==> config.mk <==
export PLATFORM = ihp-sg13g2
export DESIGN_NAME = mem_access_ctrl
export DESIGN_NICKNAME = d
export VERILOG_FILES = /design/src/rtl/mips_mem_pkg.sv /design/src/rtl/mem_addr_decode.sv /design/src/rtl/mem_access_ctrl.sv
export SDC_FILE = /design/constraint.sdc
export NUM_CORES = 1
export LEC_CHECK = 0
export BUFFER_PORTS_ARGS = -buffer_cell sg13g2_buf_2
export CORE_MARGIN = 20
export CORE_UTILIZATION = 43
export DETAILED_ROUTE_END_ITERATION = 7
export PLACE_DENSITY_LB_ADDON = 0.1
export SLEW_MARGIN = 15
export SYNTH_ARGS = -nofsm -noshare
export SYNTH_HDL_FRONTEND = slang
export SYNTH_SLANG_ARGS = --single-unit
==> constraint.sdc <==
create_clock -name clk -period 1.2 [get_ports clk]
set_input_delay 0.06 -clock clk [delete_from_list [all_inputs] [get_ports clk]]
set_output_delay 0.06 -clock clk [all_outputs]
set_load 0.1 [all_outputs]
==> src/rtl/mips_mem_pkg.sv <==
// Shared types and default constants for the MIPS data-memory access controller.
// Latency: n/a (declarations only).
// Backpressure: n/a (declarations only).
package mips_mem_pkg;

    // Default memory map: data memory word 0 sits at byte address 1024
    localparam int DEF_BASE_ADDR = 1024;
    localparam int DEF_DEPTH     = 512;
    localparam int DEF_ADDR_W    = 9;
    localparam int DEF_TIMEOUT   = 15;

    // Width of the ACCESS wait counter; TIMEOUT must fit in it
    localparam int CNT_W         = 4;
    localparam int DATA_W        = 32;

    // Controller sequencing: IDLE -> (ACCESS) -> DONE -> IDLE
    typedef enum logic [1:0] {
        IDLE   = 2'd0,
        ACCESS = 2'd1,
        DONE   = 2'd2
    } mem_state_e;

endpackage

==> src/rtl/mem_addr_decode.sv <==
// Byte address to data-memory word index with range/alignment check.
// Latency: purely combinational, zero cycles.
// Backpressure: none; output follows input every cycle.
module mem_addr_decode
    import mips_mem_pkg::*;
#(
    parameter int BASE_ADDR = DEF_BASE_ADDR,
    parameter int DEPTH     = DEF_DEPTH,
    parameter int ADDR_W    = DEF_ADDR_W
) (
    input  logic [31:0]       i_byte_addr,
    output logic              o_valid,
    output logic [ADDR_W-1:0] o_word_idx
);

    localparam logic [31:0] BASE_L = 32'(BASE_ADDR);
    localparam logic [31:0] SPAN_L = 32'(4 * DEPTH);

    logic [31:0] w_off;

    // The lower-bound compare catches wrap-around of the subtraction, the
    // upper-bound compare is done on the offset so BASE+SPAN never overflows.
    always_comb begin
        w_off      = i_byte_addr - BASE_L;
        o_valid    = (i_byte_addr >= BASE_L) &&
                     (w_off < SPAN_L) &&
                     (i_byte_addr[1:0] == 2'b00);
        o_word_idx = w_off[ADDR_W+1:2];
    end

endmodule

==> src/rtl/mem_access_ctrl.sv <==
// MEM-stage controller: turns a load/store into a held mem_req handshake, freezing the pipeline meanwhile.
// Latency: best case 3 cycles (detect, one ACCESS with ack, DONE); worst case TIMEOUT+3 cycles.
// Backpressure: freeze stalls upstream from the detect cycle until DONE; memory stalls us by withholding mem_ack.
module mem_access_ctrl
    import mips_mem_pkg::*;
#(
    parameter int BASE_ADDR = DEF_BASE_ADDR,
    parameter int DEPTH     = DEF_DEPTH,
    parameter int ADDR_W    = DEF_ADDR_W,
    parameter int TIMEOUT   = DEF_TIMEOUT
) (
    input  logic              clk,
    input  logic              rst,
    input  logic              MEM_R_EN,
    input  logic              MEM_W_EN,
    input  logic [31:0]       ALU_result,
    input  logic [31:0]       ST_val,
    output logic              mem_req,
    output logic              mem_we,
    output logic [ADDR_W-1:0] mem_addr,
    output logic [31:0]       mem_wdata,
    input  logic              mem_ack,
    input  logic [31:0]       mem_rdata,
    output logic              freeze,
    output logic [31:0]       Mem_read_value,
    output logic              mem_err
);

    localparam logic [CNT_W-1:0] TMO_L = CNT_W'(TIMEOUT);

    mem_state_e        r_state;
    mem_state_e        w_state_nxt;

    logic              r_we;
    logic [ADDR_W-1:0] r_addr;
    logic [31:0]       r_wdata;
    logic [CNT_W-1:0]  r_cnt;
    logic              r_fault;
    logic [31:0]       r_rdval;

    logic              w_en;
    logic              w_valid;
    logic [ADDR_W-1:0] w_idx;
    logic              w_timeout;
    logic              w_freeze;
    logic              w_req;

    assign w_en      = MEM_R_EN | MEM_W_EN;
    assign w_timeout = (r_cnt == TMO_L);

    // Decode the live address; the index is latched in the detect cycle
    mem_addr_decode #(
        .BASE_ADDR (BASE_ADDR),
        .DEPTH     (DEPTH),
        .ADDR_W    (ADDR_W)
    ) u_decode (
        .i_byte_addr (ALU_result),
        .o_valid     (w_valid),
        .o_word_idx  (w_idx)
    );

    // State register; reset aborts any in-flight access
    always_ff @(posedge clk or negedge rst) begin
        if (!rst) begin
            r_state <= IDLE;
        end else begin
            r_state <= w_state_nxt;
        end
    end

    // Next state plus freeze/mem_req; freeze rises in the detect cycle itself
    always_comb begin
        w_state_nxt = r_state;
        w_freeze    = 1'b0;
        w_req       = 1'b0;
        case (r_state)
            IDLE: begin
                if (w_en) begin
                    w_freeze    = 1'b1;
                    w_state_nxt = w_valid ? ACCESS : DONE;
                end
            end
            ACCESS: begin
                w_freeze = 1'b1;
                w_req    = 1'b1;
                // ack wins over a simultaneous timeout
                if (mem_ack || w_timeout) begin
                    w_state_nxt = DONE;
                end
            end
            DONE: begin
                w_state_nxt = IDLE;
            end
            default: begin
                w_state_nxt = IDLE;
            end
        endcase
    end

    // Request latch, wait counter, fault flag and load result
    always_ff @(posedge clk or negedge rst) begin
        if (!rst) begin
            r_we    <= 1'b0;
            r_addr  <= '0;
            r_wdata <= '0;
            r_cnt   <= '0;
            r_fault <= 1'b0;
            r_rdval <= '0;
        end else begin
            case (r_state)
                IDLE: begin
                    if (w_en) begin
                        // A store wins when both enables are set
                        r_we    <= MEM_W_EN;
                        r_addr  <= w_idx;
                        r_wdata <= ST_val;
                        r_cnt   <= '0;
                        r_fault <= ~w_valid;
                        if (!w_valid && !MEM_W_EN) begin
                            r_rdval <= '0;
                        end
                    end
                end
                ACCESS: begin
                    if (mem_ack) begin
                        r_fault <= 1'b0;
                        if (!r_we) begin
                            r_rdval <= mem_rdata;
                        end
                    end else if (w_timeout) begin
                        r_fault <= 1'b1;
                        if (!r_we) begin
                            r_rdval <= '0;
                        end
                    end else begin
                        r_cnt <= r_cnt + 1'b1;
                    end
                end
                default: begin
                end
            endcase
        end
    end

    assign freeze         = w_freeze;
    assign mem_req        = w_req;
    assign mem_we         = r_we;
    assign mem_addr       = r_addr;
    assign mem_wdata      = r_wdata;
    assign Mem_read_value = r_rdval;
    assign mem_err        = (r_state == DONE) && r_fault;

endmodule

## Word-level counts from Yosys, hierarchy flattened

Cells that the tools add are included.

- Bits in registers: 81
- Logic and storage cells: 60
- Output and inout bits: 77
- Input port bits: 101

- Reductions and logical operators: 15
- $add $sub $neg: 2
- Eq/ne operators: 10
- Muxes and demuxes: 22
- Bitwise operators: 2
- Magnitude comparators: 2

Operator list:

| kind | count |
|---|---|
| 32-bit two-way mux | 6 |
| 32-bit case mux with 2 select lines | 1 |
| 32-bit by 11-bit >= comparator with 1-bit output (second input constant) | 1 |
| 32-bit by 12-bit less-than comparator with 1-bit output (second input constant) | 1 |
| 32-bit by 11-bit subtractor with 32-bit output (second input constant) | 1 |
| 4-bit two-way mux | 3 |
| 2-bit != test (second input constant) | 6 |
| 4-bit case mux with 2 select lines | 1 |
| 2-bit two-way mux | 3 |
| 1-bit two-way mux | 5 |
| 5-bit AND reduction | 1 |
| 4-bit by 1-bit adder with 4-bit output (second input constant) | 1 |
| 4-bit == test (second input constant) | 1 |
| 1-bit logical AND | 4 |
| 2-bit logical NOT | 2 |
| 1-bit case mux with 2 select lines | 2 |
| 2-bit case mux with 2 select lines | 1 |
| 2-bit AND reduction | 2 |
| 4-bit AND reduction | 1 |
| 3-bit != test (second input constant) | 1 |
| 3-bit AND reduction | 1 |
| 2-bit by 1-bit == test with 1-bit output (second input constant) | 1 |
| 2-bit == test (second input constant) | 1 |
| 1-bit logical NOT | 2 |
| other kinds (4) | 4 |

## Depth between registers and ports, before layout

Gate-level depths: netlist (run 1).

- Depth after elaboration: 9
- Mapped depth: 7
- Mapped depth without buffers: 5

## By module

A second synthesis (run 1) with hierarchy kept.

- Cell total of the unflattened synthesis: 298
- Area, all modules: 6236.0 sq um

Modules (own cells, without submodules):

| module | cells each | area an instance (sq um) | sequential area each (sq um) | instances |
|---|---|---|---|---|
| mem_access_ctrl | 279 | 6036.4 | 3968.1 | 1 |
| mem_addr_decode | 19 | 199.6 | 0.0 | 1 |

## Worst setup path after synthesis (run 1)

Ideal clock, no wire load.

- Path type: reg2reg
- From: register r_state[0]
- To: register r_rdval[10] (netlist: Mem_read_value[10])
- Buffers on the path: 2
- Stages on the path, launching flop included: 8
- Required time: 1.076 ns
- Path slack: -0.598 ns
- Library setup time: 0.124 ns
- Period minus slack after synthesis: 1.798 ns
- Data arrival time: 1.674 ns
- Cell sequence: dfrbpq_1 > inv_1 > a21oi_1 > nand2b_1 > or4_1 > buf_8 > buf_16 > mux2_1

- Longest elaborated chain between the ends: 3
- Elaborated cells on any way between the ends: 9
- Those cells by class: eq/ne (5); mux (1); reduce/logical (3)

RTL lines:

| item | line | source |
|---|---|---|
| from (decl) | mem_access_ctrl.sv:31 | `mem_state_e r_state;` |
| from (signal assigned) | mem_access_ctrl.sv:67 | `r_state <= w_state_nxt;` |
| 2-bit by 1-bit == test with 1-bit output or 2-bit logical NOT (tied branches) | mem_access_ctrl.sv:110 | `case (r_state)` |
| 3-bit != test (no line) (tied with other cells) | - |  |
| 5-bit AND reduction (no line) | - |  |
| to (signal assigned) | mem_access_ctrl.sv:128 | `r_rdval <= mem_rdata;` |
| to (decl) | mem_access_ctrl.sv:39 | `logic [31:0] r_rdval;` |

Several ways; a longest one is shown, not always the timed one.
A chain may end at the register's enable or synchronous reset.

## Worst setup path in the final report (run 1)

- From: register r_cnt[1]
- To: register r_rdval[31] (netlist: Mem_read_value[31])

- Longest elaborated chain between the ends: 3

RTL lines:

| item | line | source |
|---|---|---|
| from (decl) | mem_access_ctrl.sv:37 | `logic [CNT_W-1:0] r_cnt;` |
| from (signal assigned) | mem_access_ctrl.sv:136 | `r_cnt <= r_cnt + 1'b1;` |
| 4-bit == test | mem_access_ctrl.sv:49 | `assign w_timeout = (r_cnt == TMO_L);` |
| 3-bit != test (no line) | - |  |
| 5-bit AND reduction (no line) | - |  |

Every way passes these cells.

==> impl_metrics.ini, run 1 <==
[floorplanning]
ios = 178
dieArea_mm2 = 0.0260
initial_core_util = 0.445
tapCellCount = 0
rows = 31
dieWidth_um = 161
fp.dieH_um = 161
core_area_mm2 = 0.0142

[grt]
grt_pass1_vias = 3252
grt_max_degree = 17
grt_pass1_wl_mm = 23.2
antenna_found_initial = 0
grt_use_total = 0.0809
grt_overflow_total = 0

[drt]
wl_metal4_um = 123
dr_wl_metal3_mm = 7.04
via_per_inst = 5.03
drt-initial-drc-count = 97
drtAntennaViolNets = 0
vias = 2904
drt-metal2-wl_mm = 8.32
wl_mm = 15.5
drc = 0
wl_per_cell_um = 26.8
top_layer = Metal4
firstDrtPassIters = 4

[layout]
syn_to_final_growth_pct = 58.6
nets = 665
fillers = 621
antenna_cells = 0
final_core_util = 0.706
layout-drive-gt1-share = 0.390
fin_area_mm2 = 0.0100
final_common_cell = buf_2
seqCellArea_mm2 = 0.00397
multi_input_area_mm2 = 0.00211
final_cell_mix = buf_2, dfrbpq_1, dlygate4sd3_1, mux2_1, buf_1

[synth]
syn-num-nets = 348
yosys_register_bits = 81
syn_inst = 247
syn_area_per_cell_um2 = 25.6
synth_flop_cell = dfrbpq_1
synth_cell_type_count = 27
yosysWarnings = 1
syn_area_mm2 = 0.00631
synth-seq-area-share = 0.629

[sta]
setup_viol = 0
slew_headroom = 0.906
finalClockSkew_ps = 2.66
max_freq_mhz = 840
layout_min_cycle_time_ps = 1190
hold_viol_final = 0
tightest_slew_ps = 235
rsz0062_at_grt = true
fin_crit_sh = 0.993
drv_fanout = 1
maxSlewViolCount = 0

[critical_path]
worstPathArrival_ps = 1400
r2r-end = Mem_read_value[31]$_DFFE_PN0P_
start_kind = flop
critical_path_class = flop to flop
cp_max_fo = 8
cp-endpoint = Mem_read_value[31]$_DFFE_PN0P_
r2r_cells = 7
startpoint = r_cnt[1]$_DFFE_PN0P_
worstPathRequired_ps = 1410
rrSetupSlack_ps = 9
cp-end-kind = flop
r2r-start = r_cnt[1]$_DFFE_PN0P_

[hold_path]
worstHoldPathType = input pin to flop

[cts]
cts_tree = done
root_buffer = buf_4
clkSinkCount = 81
htree_levels = 4
numCtsBuffers = 17
clk_latency_ps = 330
clkSlewWorstSetupHoldPaths_ps = 30
cts.path.max_buffers = 2

[power_and_ir_drop]
p_leak_nw = 355
power-per-cell-area_mw_per_mm2 = 758
ir_drop_mv = 9.01

[status]
violations = max-fanout violations
status = finished with violations

[placed_design]
place_congestion = 0.610
io_buffers = 177
post_dp_cell_area_mm2 = 0.00822
hpwlAfterDp_mm = 11.6

[flow_run]
maxCapViolCount = 0
cells by family after synthesis:
| family | after synthesis | share of synthesized area |
|---|---|---|
| flip-flops | 81 | 0.629 |
| multiplexers | 74 | 0.213 |
| AND/OR/NAND/NOR | 64 | 0.100 |
| buffers and inverters | 17 | 0.0394 |
| AO/OA/AOI/OAI | 9 | 0.0138 |
| XOR/XNOR | 2 | 0.00460 |
worst min-delay path by stage:
stage | startpoint | end | slack, ps | cells past startpoint
2_1_floorplan | rst | Mem_read_value[0]$_DFFE_PN0P_ | 160 | 0
3_3_place_gp | ST_val[7] | mem_wdata[7]$_DFFE_PN0P_ | 250 | 2
3_5_place_dp | ST_val[5] | mem_wdata[5]$_DFFE_PN0P_ | 250 | 2
4_1_cts | mem_rdata[0] | Mem_read_value[0]$_DFFE_PN0P_ | 20 | 3
5_1_grt | ALU_result[15] | r_state[0]$_DFFE_PN0P_ | 50 | 5
6_report | ALU_result[16] | r_state[0]$_DFFE_PN0P_ | 70 | 5
per-layer routing:
metal   vias up  global-route usage
Metal1     1572                   -
Metal2     1314               0.200
Metal3       18               0.131
Metal4        0                   0
Metal5        -                   0
flip-flops by register name, indices dropped and copies added (netlist names):
name            flops
Mem_read_value     32
r_fault             1
mem_we              1
r_cnt               4
r_state             2
mem_addr            9
mem_wdata          32
area by class of cell:
type	instances	share of cell area
repair buffers	311	0.342
flip-flops and latches	81	0.397
clock buffers	17	0.0391
multi-input cells	149	0.211
clock inverters	15	0.00816
inverters	4	0.00290
metrics by stage:
step	power, mW	hold slack [ps]	TNS (ps)	std cells	setup slack, ps
2_1_floorplan	5.25	157	-7200	247	-229
3_3_place_gp	5.68	249	-546	467	-43.5
3_5_place_dp	5.69	250	-1930	467	-106
4_1_cts	7.62	15.5	0	574	6.63
5_1_grt	7.82	53.8	-1940	577	-73.7
6_report	7.59	69.9	0	577	8.94
cell usage after synthesis (2+ instances only):
cell type	number	area [µm²]
mux2_2	2	39.9
inv_1	4	21.8
buf_16	3	136
and2_1	34	308
mux2_1	72	1310
nor2_1	8	58.1
nor4_1	2	21.8
nand2_1	4	29.0
dfrbpq_1	81	3970
nor4_2	4	87.1
nor2b_1	2	18.1
a21oi_1	3	27.2
buf_1	8	58.1
nor3_1	3	27.2
nand2b_1	2	18.1
o21ai_1	4	36.3
critical path, cell delays in order, from the launching register on:
cell and delay, ps:
dfrbpq_1 180, and4_1 190, nor3_2 40, nand2b_1 100
or4_1 230, buf_8 110, buf_2 90, mux2_2 140
repair_timing:
action | CTS | global route
endpoints found under the setup margin | 14 | 59
hold endpoints to repair | 74 | 1
resized for setup | 2 | 8
setup buffers | 0 | 2
pin swaps | 1 | 2
hold buffers | 75 | 1
report_power, final:
| part | switching, mW | internal [mW] | total, mW |
|---|---|---|---|
| Clock | 0.712 | 1.04 | 1.75 |
| Sequential | 0.0804 | 3.93 | 4.01 |
| Combinational | 1.19 | 0.627 | 1.82 |
(Power assumes the default switching activity.)
==> run 2: changes to the inputs <==
--- a/config.mk
+++ b/config.mk
@@ -7,7 +7,8 @@
 export LEC_CHECK = 0
 export BUFFER_PORTS_ARGS = -buffer_cell sg13g2_buf_2
 export CORE_MARGIN = 20
-export CORE_UTILIZATION = 43
+export CORE_UTILIZATION = 44
+export CTS_BUF_LIST = sg13g2_buf_8
 export DETAILED_ROUTE_END_ITERATION = 7
 export PLACE_DENSITY_LB_ADDON = 0.1
 export SLEW_MARGIN = 15
==> impl_metrics.ini, run 2 (synthesis results as in run 1) <==
[status]
status = finished with violations
violations = max-fanout violations, negative setup slack

[floorplanning]
dieWidth_um = 160
rows = 30
core_area_mm2 = 0.0136
tapCellCount = 0
ios = 178
fp.dieH_um = 160
initial_core_util = 0.466
dieArea_mm2 = 0.0255

[power_and_ir_drop]
power_mw = 7.47
ir_drop_mv = 17.3
power-per-cell-area_mw_per_mm2 = 853
p_leak_nw = 364

[grt]
grt_pass1_vias = 2940
grt_use_total = 0.0764
grt_max_degree = 17
grt_overflow_total = 0
grt_pass1_wl_mm = 21.7
antenna_found_initial = 0

[placed_design]
hpwlAfterDp_mm = 11.9
place_congestion = 0.583
dpl.cell_count = 464
post_dp_cell_area_mm2 = 0.00820
io_buffers = 177
preCtsSetupSlack_ps = -114

[critical_path]
startpoint = r_cnt[1]$_DFFE_PN0P_
cp-end-kind = flop
cp_max_fo = 8
critical_path_class = flop to flop
worstPathArrival_ps = 1360
r2r-start = r_cnt[1]$_DFFE_PN0P_
worstPathRequired_ps = 1310
start_kind = flop

[sta]
slew_headroom = 0.909
hold_viol_final = 0
drv_fanout = 1
timing.final.ws_setup_ps = -54.1
rsz0062_at_grt = true
layout_min_cycle_time_ps = 1250
finalClockSkew_ps = 3.00
fin_crit_sh = 1.05
setup_viol = 26
max_freq_mhz = 797
tightest_slew_ps = 229
maxSlewViolCount = 0

[layout]
syn_to_final_growth_pct = 38.7
antenna_cells = 0
final_common_cell = buf_2
layoutNonFillerInstCount = 501
nets = 589
layout-drive-gt1-share = 0.461
final_cell_mix = buf_2, dfrbpq_1, mux2_1, and2_1, buf_1
fin_area_mm2 = 0.00876

[cts]
clkSinkCount = 81
clk_latency_ps = 220
ctsHoldBuffers = 0
root_buffer = buf_8
clkSlewWorstSetupHoldPaths_ps = 30
cts.path.max_buffers = 2
cts_tree = done
htree_levels = 4
numCtsBuffers = 17

[hold_path]
hold_start = ALU_result[8]
worstHoldPathType = input pin to flop

[drt]
firstDrtPassIters = 4
drc = 0
wl_mm = 14.5
vias = 2606
drt-initial-drc-count = 88
wl_per_cell_um = 29.0
via_per_inst = 5.20
drtAntennaViolNets = 0

[flow_run]
maxCapViolCount = 0
-- run 2: power by group --
| part | switching, mW | total (mW) | internal, mW |
|---|---|---|---|
| Combinational | 1.17 | 1.65 | 0.480 |
| Sequential | 0.0771 | 4.01 | 3.94 |
| Clock | 0.740 | 1.81 | 1.07 |
-- run 2: critical path, stage by stage (launching register included) --
cell      delay [ps]
dfrbpq_1         180
and4_1           190
nor3_2            50
nand2b_1         100
or4_1            260
buf_2            130
buf_8            100
mux2_1           130
-- run 2: path summary, 6_finish.rpt --
check | to | cells after the start | slack, ps
worst max-delay path | Mem_read_value[4]$_DFFE_PN0P_ | 7 | -50
worst min-delay path | mem_addr[6]$_DFFE_PN0P_ | 2 | 20
worst max register to register | Mem_read_value[4]$_DFFE_PN0P_ | 7 | -50
worst min register to register | Mem_read_value[9]$_DFFE_PN0P_ | 1 | 310
max in group asynchronous | Mem_read_value[9]$_DFFE_PN0P_ | 3 | 700
min in group asynchronous | Mem_read_value[19]$_DFFE_PN0P_ | 1 | 60
-- run 2: metrics by stage --
stage / hold slack (ps) / utilization / setup TNS [ps]
CTS: 12.0 / 0.645 / -744
global route: 5.77 / 0.646 / -2940
global placement: 248 / 0.605 / -1540
detailed placement: 250 / 0.605 / -2700
floorplan: 157 / - / -7200
finish: 23.1 / 0.646 / -972
-- run 2: what timing repair did --
action / CTS / global route
endpoints found under the setup margin: 26 / 46
resized for setup: 3 / 6
pin swaps: 2 / 0
setup buffers: 7 / 3
-- run 2: final cells by class --
type / count / area, µm²
sequential: 81 / 3970
clock inverter: 15 / 81.6
timing repair buffer: 235 / 2170
fill: 673 / 4800
clock buffer: 17 / 401
multi-input combinational: 149 / 2110
inverter: 4 / 29.0
-- run 2: layer usage --
metal   track usage  vias to the layer above  wire, µm
Metal5            0                        -         0
Metal4            0                        0       111
Metal3        0.130                       18      6960
Metal2        0.182                     1173      7430
Metal1            -                     1415         -
==> run 3: changes to the inputs <==
--- a/config.mk
+++ b/config.mk
@@ -11,6 +11,7 @@
 export CTS_BUF_LIST = sg13g2_buf_8
 export DETAILED_ROUTE_END_ITERATION = 7
 export PLACE_DENSITY_LB_ADDON = 0.1
+export REMOVE_ABC_BUFFERS = 1
 export SLEW_MARGIN = 15
 export SYNTH_ARGS = -nofsm -noshare
 export SYNTH_HDL_FRONTEND = slang
==> impl_metrics.ini, run 3 (synthesis results as in run 1) <==
[hold_path]
hold_start = ST_val[24]
worstHoldPathType = input pin to flop

[placed_design]
place_congestion = 0.596
dpl.cell_count = 457
post_dp_cell_area_mm2 = 0.00818
io_buffers = 177
preCtsSetupSlack_ps = -90.0
hpwlAfterDp_mm = 11.7

[floorplanning]
tapCellCount = 0
dieArea_mm2 = 0.0255
fp.dieH_um = 160
core_area_mm2 = 0.0136
dieWidth_um = 160
rows = 30
ios = 178
initial_core_util = 0.466

[critical_path]
start_kind = flop
startpoint = r_cnt[3]$_DFFE_PN0P_
r2r-start = r_cnt[3]$_DFFE_PN0P_
cp_max_fo = 6
worstPathArrival_ps = 1310
cp-end-kind = flop
worstPathRequired_ps = 1310
critical_path_class = flop to flop

[sta]
setup_viol = 4
layout_min_cycle_time_ps = 1210
finalClockSkew_ps = 2.47
timing.final.ws_setup_ps = -5.65
rsz0062_at_grt = true
hold_viol_final = 0
maxSlewViolCount = 0
slew_headroom = 0.889
max_freq_mhz = 829
drv_fanout = 1
tightest_slew_ps = 279
fin_crit_sh = 1.00
hold_slack_ps = 25.2

[layout]
seqCellArea_mm2 = 0.00397
antenna_cells = 0
fin_area_mm2 = 0.00877
layoutNonFillerInstCount = 495
multi_input_area_mm2 = 0.00211
nets = 583
fillers = 685
syn_to_final_growth_pct = 39.0
layout-drive-gt1-share = 0.465
final_common_cell = buf_2
final_cell_mix = buf_2, dfrbpq_1, mux2_1, and2_1

[drt]
dr_wl_metal3_mm = 6.13
drt-initial-drc-count = 101
via_per_inst = 5.04
wl_mm = 14.2
drtAntennaViolNets = 0
drt-metal2-wl_mm = 8.01
vias = 2495
firstDrtPassIters = 4
wl_per_cell_um = 28.7
wl_metal4_um = 63
top_layer = Metal4
drc = 0

[power_and_ir_drop]
power_mw = 7.45
ir_drop_mv = 10.9
p_leak_nw = 362
power-per-cell-area_mw_per_mm2 = 849

[cts]
root_buffer = buf_8
cts.path.max_buffers = 2
numCtsBuffers = 17
clk_latency_ps = 220
cts_tree = done
clkSinkCount = 81
clkSlewWorstSetupHoldPaths_ps = 30
ctsHoldBuffers = 0
htree_levels = 4

[flow_run]
maxCapViolCount = 0

[grt]
grt_pass1_vias = 2886
grt_max_degree = 17
grt_overflow_total = 0
antenna_found_initial = 0
grt_pass1_wl_mm = 21.4
grt_use_total = 0.0758

[status]
violations = max-fanout violations, negative setup slack
status = finished with violations
[run 3: changes by cell type in the layout (fill, tap and decap cells not counted), sizes merged]
cell and delta:
buf -6
[run 3: metal layers]
layer,vias up,track usage
Metal3,4,0.120
Metal1,1406,-
Metal5,-,0
Metal4,0,0
Metal2,1085,0.192
[run 3: layout make-up]
cell class,count,share of cell area
Inverter,4,0.00248
Sequential cell,81,0.452
Timing Repair Buffer,229,0.250
Clock inverter,15,0.00931
Multi-Input combinational cell,149,0.241
Clock buffer,17,0.0457
[run 3: final timing paths]
check	to	slack (ps)	cells after the start
setup / recovery	Mem_read_value[6]$_DFFE_PN0P_	-6	7
hold / removal	mem_wdata[24]$_DFFE_PN0P_	30	2
setup reg to reg	Mem_read_value[6]$_DFFE_PN0P_	-6	7
hold reg to reg	Mem_read_value[1]$_DFFE_PN0P_	310	1
max in group asynchronous	mem_wdata[27]$_DFFE_PN0P_	770	3
min in group asynchronous	mem_wdata[9]$_DFFE_PN0P_	60	1
[run 3: timing repair]
item,CTS,global route
gates resized for setup,3,7
setup buffers,5,1
endpoints found under the setup margin,24,70
[run 3: stage by stage]
step | utilization | setup TNS (ps)
floorplan | - | -73370
global route | 0.647 | -1940
detailed placement | 0.604 | -1570
finish | 0.647 | -11.2
global placement | 0.604 | -1120
CTS | 0.643 | -135
[run 3: critical path, cell delays in order, from the launching register on]
cell and delay [ps]:
dfrbpq_1 180, and4_1 180, nor3_2 40, nand2b_1 100, or4_1 250, buf_2 120, buf_8 90, mux2_1 130
[run 3: report_power, final]
group,internal [mW],total [mW],switching (mW)
combinational,0.493,1.65,1.16
clock,1.07,1.78,0.714
sequential,3.94,4.02,0.0788
total,5.50,7.45,1.95
